### src/rtl/normalizador_pf.sv
// Normalise and round stage behind the binary32 adder datapath.
// Iterative 1-bit/cycle left shift, carry right shift, RNE rounding.
module normalizador_pf #(
  parameter int EXP_W  = 8,
  parameter int MANT_W = 23
) (
  input  logic                    clk,
  input  logic                    rst_n,
  input  logic                    in_valid,
  output logic                    in_ready,
  input  logic                    in_sign,
  input  logic [EXP_W-1:0]        in_exp,
  input  logic [MANT_W+4:0]       in_mant,
  output logic                    out_valid,
  input  logic                    out_ready,
  output logic [EXP_W+MANT_W:0]   out_result,
  output logic                    out_overflow
);

  localparam int MW = MANT_W + 5;
  localparam int RW = EXP_W + MANT_W + 1;

  localparam logic [1:0] IDLE  = 2'd0;
  localparam logic [1:0] NORM  = 2'd1;
  localparam logic [1:0] ROUND = 2'd2;
  localparam logic [1:0] DONE  = 2'd3;

  localparam logic [EXP_W:0] EXP_ONE = {{EXP_W{1'b0}}, 1'b1};
  localparam logic [EXP_W:0] EXP_MAX = {1'b0, {EXP_W{1'b1}}};

  logic [1:0]        state;
  logic              signReg;
  logic              specReg;
  logic [EXP_W:0]    expReg;
  logic [MW-1:0]     mantReg;
  logic [RW-1:0]     resReg;
  logic              ovfReg;

  logic              roundUp;
  logic [MW-1:0]     mantSum;
  logic [MW-1:0]     mantRnd;
  logic [EXP_W:0]    expRnd;
  logic [MANT_W-1:0] fracRnd;
  logic [MANT_W-1:0] fracSp;
  logic [RW-1:0]     resNext;
  logic              ovfNext;

  assign in_ready     = (state == IDLE);
  assign out_valid    = (state == DONE);
  assign out_result   = resReg;
  assign out_overflow = ovfReg;

  always_comb begin
    roundUp = mantReg[2] & (mantReg[1] | mantReg[0] | mantReg[3]);
    mantSum = mantReg + {{(MW-4){1'b0}}, roundUp, 3'b000};
    mantRnd = mantSum;
    expRnd  = expReg;
    if (mantSum[MW-1]) begin
      mantRnd = mantSum >> 1;
      expRnd  = expReg + EXP_ONE;
    end
    fracRnd = mantRnd[MW-3:3];
    fracSp  = mantReg[MW-3:3];
    if (fracSp != '0) fracSp[MANT_W-1] = 1'b1;
    ovfNext = 1'b0;
    // Inf/NaN pass through untouched apart from quieting.
    if (specReg) begin
      resNext = {signReg, {EXP_W{1'b1}}, fracSp};
    end else if (expRnd >= EXP_MAX) begin
      resNext = {signReg, {EXP_W{1'b1}}, {MANT_W{1'b0}}};
      ovfNext = 1'b1;
    end else if (mantRnd == '0) begin
      resNext = {signReg, {(RW-1){1'b0}}};
    end else if (expRnd == EXP_ONE && !mantRnd[MW-2]) begin
      resNext = {signReg, {EXP_W{1'b0}}, fracRnd};
    end else begin
      resNext = {signReg, expRnd[EXP_W-1:0], fracRnd};
    end
  end

  always_ff @(posedge clk or negedge rst_n) begin
    if (!rst_n) begin
      state   <= IDLE;
      signReg <= 1'b0;
      specReg <= 1'b0;
      expReg  <= '0;
      mantReg <= '0;
      resReg  <= '0;
      ovfReg  <= 1'b0;
    end else begin
      unique case (state)
        IDLE: begin
          if (in_valid) begin
            signReg <= in_sign;
            specReg <= &in_exp;
            expReg  <= (in_exp == '0) ? EXP_ONE : {1'b0, in_exp};
            mantReg <= in_mant;
            state   <= NORM;
          end
        end
        NORM: begin
          if (specReg) begin
            state <= ROUND;
          end else if (mantReg[MW-1]) begin
            mantReg <= {1'b0, mantReg[MW-1:2], mantReg[1] | mantReg[0]};
            expReg  <= expReg + EXP_ONE;
            state   <= ROUND;
          end else if (mantReg == '0 || mantReg[MW-2] ||
                       expReg <= EXP_ONE) begin
            state <= ROUND;
          end else begin
            mantReg <= {mantReg[MW-2:0], 1'b0};
            expReg  <= expReg - EXP_ONE;
          end
        end
        ROUND: begin
          resReg <= resNext;
          ovfReg <= ovfNext;
          state  <= DONE;
        end
        DONE: begin
          if (out_ready) state <= IDLE;
        end
        default: state <= IDLE;
      endcase
    end
  end

endmodule

### config.mk
export PLATFORM = ihp-sg13g2
export DESIGN_NAME = normalizador_pf
export DESIGN_NICKNAME = d
export VERILOG_FILES = /design/src/rtl/normalizador_pf.sv
export SDC_FILE = /design/constraint.sdc
export NUM_CORES = 1
export LEC_CHECK = 0
export ABC_AREA = 1
export BUFFER_PORTS_ARGS = -buffer_cell sg13g2_buf_4
export CORE_ASPECT_RATIO = 0.9
export CORE_UTILIZATION = 60
export DETAILED_ROUTE_END_ITERATION = 8
export PLACE_DENSITY = 0.84
export SLEW_MARGIN = 40
export SYNTH_ARGS = -nofsm -noshare
export SYNTH_HDL_FRONTEND = slang
export SYNTH_SLANG_ARGS = --single-unit
### constraint.sdc
create_clock -name clk -period 4 [get_ports clk]
set_input_delay 0.8 -clock clk [delete_from_list [all_inputs] [get_ports clk]]
set_output_delay 0.8 -clock clk [all_outputs]
set_load 0.02 [all_outputs]
# Word level (Yosys, flattened, before mapping)
# Cells that the tools add are included.
# Widths: inputs -> output; s select.
word_totals:
  in_bits: 41
  word_cells: 66
  ff_bits: 74
  out_inout_bits: 35
op_classes:
  n_addsub: 3
  n_reduce_logical: 15
  eq_ne: 9
  mux: 26
  bitwise_logic: 3
  n_lt_le_gt_ge: 2
ops:
  columns: ["cell", "count"]
  rows:
  - ["$mux 31", 4]
  - ["$mux 28", 4]
  - ["$logic_not 28->1", 2]
  - ["$pmux 28 s2", 1]
  - ["$mux 9", 5]
  - ["$add 28x4->28", 1]
  - ["$mux 27", 1]
  - ["$reduce_bool 23->1", 1]
  - ["$pmux 9 s2", 1]
  - ["$mux 2", 5]
  - ["$add 9x1->9 const B", 1]
  - ["$eq 9x1->1 const B", 1]
  - ["$ge 9x8->1 const B", 1]
  - ["$le 9x1->1 const B", 1]
  - ["$sub 9x1->9 const B", 1]
  - ["$logic_not 8->1", 1]
  - ["$mux 8", 1]
  - ["$pmux 2 s4", 1]
  - ["$reduce_and 8->1", 1]
  - ["$reduce_and 3->1", 2]
  - ["$eq 2x2->1 const B", 2]
  - ["$ne 2x2->1 const B", 2]
  - ["$ne 4x4->1 const B", 1]
  - ["$reduce_and 4->1", 1]
  - ["other kinds (12)", 16]

# Depth between registers and ports, before layout
logic_depth:
  depth_word: 11
  depth_mapped: 21
  depth_no_buf: 19

# Worst setup path after synthesis
# OpenSTA, ideal clock, no wires.
synth_timing:
  kind: "reg-to-reg"
  from: "register mantReg[3]"
  to: "register resReg[3], in the netlist out_result[3]"
  path_stages_with_launch: 20
  setup_ps: 123
  synth_period_minus_slack_ps: 2534
  arrival_ps: 2411
  required_time_ps: 3877
  slack_ps: 1466
  cell_sequence: "dfrbpq_1 -> buf_8 -> nand2_2 -> nor3_2 -> nand4_1 -> nor3_2 -> nand4_1 -> nor3_2 -> nand3_1 -> nor3_2 -> nand3_1 -> nand2_2 -> buf_8 -> nand2_2 -> nand2_2 -> nor2b_2 -> nand2_2 -> buf_8 -> nand4_1 -> a21oi_1"
synth_between:
  elab_chain_cells: 8
  word_cells_on_any_way: 11
synth_rtl:
  columns: ["item", "line_no", "rtl"]
  rows:
  - ["from (decl)", "35", "logic [MW-1:0] mantReg;"]
  - ["from (signal assigned)", "97", "mantReg <= in_mant;"]
  - ["from (signal assigned)", "105", "mantReg <= {1'b0, mantReg[MW-1:2], mantReg[1] | mantReg[0]};"]
  - ["from (signal assigned)", "112", "mantReg <= {mantReg[MW-2:0], 1'b0};"]
  - ["$or 1x1->1", "54", "roundUp = mantReg[2] & (mantReg[1] | mantReg[0] | mantReg[3]);"]
  - ["$and 1x1->1", "54", null]
  - ["$add 28x4->28 (*)", "55", "mantSum = mantReg + {{(MW-4){1'b0}}, roundUp, 3'b000};"]
  - ["branches (longest 3 deep; another with $ge 9x8->1)", null, null]
  - ["$mux 31 (*)", "69", "end else if (expRnd >= EXP_MAX) begin"]
  - ["$mux 31 (*)", "67", "if (specReg) begin"]
  - ["to (signal assigned)", "117", "resReg <= resNext;"]
  - ["to (decl)", "36", "logic [RW-1:0] resReg;"]
# Every way passes the cells marked *.
# A chain may end at the register's enable or synchronous reset.

# Final worst setup path
layout_timing:
  from: "register mantReg[3]"
  to: "register resReg[13], in the netlist out_result[13]"
# Same word-level chain as after synthesis.

==> impl_metrics.sql <==
INSERT INTO impl_metrics (metric_group, metric, value, unit) VALUES
('sta', 'setup_viol', '0', ''),
('clock_network', 'cts_post_setup_buffers_inserted', '0', ''),
('global_route', 'grt_use_total', '0.113', ''),
('global_route', 'grt_pass1_vias', '5186', ''),
('route', 'metal3WireLength', '9.90', 'mm'),
('clock_network', 'clock_sink_count', '74', ''),
('floorplan', 'tapcell.inserted', '0', ''),
('clock_network', 'clkSlewWorstSetupHoldPaths', '0.03', 'ns'),
('clock_network', 'max-clock-path-buffers', '2', ''),
('power_and_ir_drop', 'worst_ir_drop_vdd', '7.50', 'mV'),
('hold_path', 'hp-class', 'flip-flop to flip-flop', ''),
('cells_and_area', 'area.growth.synth_to_final', '17.2', '%'),
('cells_and_area', 'mostFrequentLayoutCells', '82 x sg13g2_nand2_1, 78 x sg13g2_inv_1, 76 x sg13g2_buf_4', ''),
('setup_path', 'critical_path_buf_inv_count', '3', ''),
('yosys', 'ys_seq_area_frac', '0.409', ''),
('route', 'detail_route.first_pass.iterations', '5', ''),
('yosys', 'synth.lib_cells_used.distinct', '27', ''),
('floorplan', 'top_level_ports', '76', ''),
('cells_and_area', 'fill_cells', '680', ''),
('setup_path', 'crit_type', 'flip-flop to flip-flop', ''),
('cells_and_area', 'final-seq-area', '3630', 'um^2'),
('setup_path', 'worstPathMaxFanout', '8', ''),
('route', 'route.detailed.wl_per_inst', '25.9', 'um'),
('setup_path', 'crit_family', 'simple AND/OR/NAND/NOR gates', ''),
('clock_network', 'cts_buffers', '17', ''),
('sta', 'finalHoldViolCount', '0', ''),
('power_and_ir_drop', 'power_density', '396', 'nW/um^2'),
('global_route', 'number_of_antenna_violations_at_the_first_check_in_global_routing', '0', ''),
('outcome', 'violations', 'fanout limit', ''),
('outcome', 'status', 'complete, but fails checks', ''),
('sta', 'timing.clock.skew', '0.00326', 'ns'),
('sta', 'unrepaired_setup_endpoints_after_global_routing', 'false', ''),
('placement', 'globalplace.congestion', '0.541', ''),
('route', 'drtAntennaViolNets', '0', ''),
('cells_and_area', 'ant_diodes', '0', ''),
('floorplan', 'dieWidth', '163', 'um'),
('yosys', 'synth.yosys.warnings', '1', ''),
('cells_and_area', 'drive_above_1_share', '0.140', ''),
('clock_network', 'clock_root_cell', 'sg13g2_buf_4', ''),
('setup_path', 'timing.critical_path.slowest_stage_cell', 'sg13g2_nand4_1', ''),
('yosys', 'total_nets_after_synthesis', '696', ''),
('placement', 'placement.cell_area', '9970', 'um^2'),
('sta', 'tns', '0', 'ns'),
('route', 'drt_wl_total', '19.9', 'mm'),
('yosys', 'synth.ff_latch_count', '74', ''),
('cells_and_area', 'final_cell_area', '10400', 'um^2'),
('floorplan', 'core-area', '14500', 'um^2'),
('floorplan', 'fp.dieArea', '24500', 'um^2'),
('sta', 'transition_time_at_the_pin_with_the_least_slew_margin', '0.372', 'ns'),
('placement', 'hpwl', '15.7', 'mm'),
('setup_path', 'r2r_slack', '0.59', 'ns'),
('setup_path', 'endpoint_kind', 'flip-flop', ''),
('setup_path', 'worst_ep_arrival_time', '3.61', 'ns'),
('placement', 'placement.io_buffers', '75', ''),
('yosys', 'synth.avg_cell_area', '13.5', 'um^2'),
('floorplan', 'die_h', '150', 'um'),
('sta', 'fmax', '0.293', 'GHz'),
('floorplan', 'floorplan.rows', '30', ''),
('global_route', 'globalRouteOverflowTotal', '0', ''),
('route', 'via_count', '5152', ''),
('clock_network', 'tritoncts', 'built', ''),
('global_route', 'largest_net_degree_at_the_start_of_global_routing', '17', ''),
('clock_network', 'clk_latency', '0.33', 'ns'),
('clock_network', 'postCtsResizedCells', '0', ''),
('setup_path', 'critical_path.cell_chain', 'nand2_2 -> nor3_2 -> nand4_1 -> nor3_2 -> nand4_1 -> nor3_2 -> nand3_1 -> nor3_2 -> nand2_1 -> nand2_2 -> nand2_2 -> buf_1 -> nand2_1 -> nand2_1 -> nand2_1 -> nor2_2 -> nand2_2 -> buf_1 -> buf_1 -> nand4_1 -> a21oi_1', ''),
('setup_path', 'cp.required', '4.20', 'ns'),
('sta', 'drv_fanout', '1', ''),
('route', 'first_iter_violations', '407', ''),
('sta', 'post-route-min-period', '3.41', 'ns'),
('floorplan', 'floorplan.initialDensity', '0.612', ''),
('sta', 'slew_headroom', '0.852', '');
## cell type report
type,instances,area share
flip-flops and latches,74,0.349
repair buffers,138,0.149
inverters,72,0.0377
clock buffers,17,0.0377
clock inverters,6,0.00314
multi-input cells,462,0.424
## stage by stage
stage	total power (W)	instances	hold slack (ns)	setup slack (ns)	util
finish	0.00411	769	0.298	0.589	0.718
global route	0.00437	769	0.319	0.224	0.718
CTS	0.00409	769	0.300	0.646	0.718
detailed placement	0.00356	746	0.290	0.674	0.688
global placement	0.00350	746	0.282	0.998	0.688
floorplan	0.00295	655	0.271	1.47	-
## tightest hold or removal path, stage by stage (launching register included)
cell	delay [ns]
sg13g2_dfrbpq_1	0.17
sg13g2_inv_1	0.04
sg13g2_a21oi_1	0.06
## flip-flops by register name, indices dropped and copies added (netlist names)
register      flops
expReg            9
mantReg          28
out_overflow      1
out_result       32
signReg           1
specReg           1
state             2
## where the power goes
group	internal (W)	switching, W	total (W)
logic	0.000731	0.00113	0.00186
registers	0.00152	0.000231	0.00175
clock network	0.000306	0.000198	0.000503
total	0.00255	0.00156	0.00411
## synth_stat cells
cell type,instances,area (um^2)
sg13g2_a21o_1,5,63.5
sg13g2_nand4_1,34,370
sg13g2_nand2_1,82,595
sg13g2_xnor2_1,24,348
sg13g2_mux2_1,8,145
sg13g2_nand2b_1,7,63.5
sg13g2_buf_4,1,14.5
sg13g2_nor2b_2,1,12.7
sg13g2_and2_1,1,9.07
sg13g2_buf_1,33,240
sg13g2_inv_1,72,392
sg13g2_nor2b_1,6,54.4
sg13g2_nand3b_1,2,25.4
sg13g2_nor2_1,54,392
sg13g2_buf_8,5,118
sg13g2_o21ai_1,70,635
sg13g2_buf_2,8,72.6
sg13g2_nor2_2,2,21.8
sg13g2_nand3_1,17,154
sg13g2_a21oi_1,72,653
sg13g2_nand2_2,9,98.0
sg13g2_nor3_1,8,72.6
sg13g2_nor4_1,6,65.3
sg13g2_a22oi_1,46,499
sg13g2_a221oi_1,4,58.1
sg13g2_dfrbpq_1,74,3630
sg13g2_nor3_2,4,65.3
## path summary, 6_finish.rpt
kind	startpoint	to	depth (start not counted)
min	signReg$_DFFE_PN0P_	signReg$_DFFE_PN0P_	2
max	mantReg[3]$_DFFE_PN0P_	out_result[13]$_DFFE_PN0P_	21
min reg2reg	signReg$_DFFE_PN0P_	signReg$_DFFE_PN0P_	2
max reg2reg	mantReg[3]$_DFFE_PN0P_	out_result[13]$_DFFE_PN0P_	21
min in group asynchronous	rst_n	out_result[5]$_DFFE_PN0P_	1
max in group asynchronous	rst_n	mantReg[26]$_DFFE_PN0P_	4
## per-layer routing
layer	share of wire	track usage	vias to the layer above
Metal5	0.0018	0	-
Metal4	0.049	0.000763	6
Metal3	0.50	0.198	225
Metal2	0.45	0.261	2385
Metal1	-	-	2536
## logic make-up (layout without fill, tap and decap cells)
logic type      Yosys count  after routing  synth area share
simple gates            233            233             0.226
compound gates          197            197             0.215
buf+inv                 119            233            0.0944
flops                    74             74             0.409
xor+xnor                 24             24            0.0393
mux                       8              8            0.0164
Note: power is estimated with default switching activity, not from simulation.
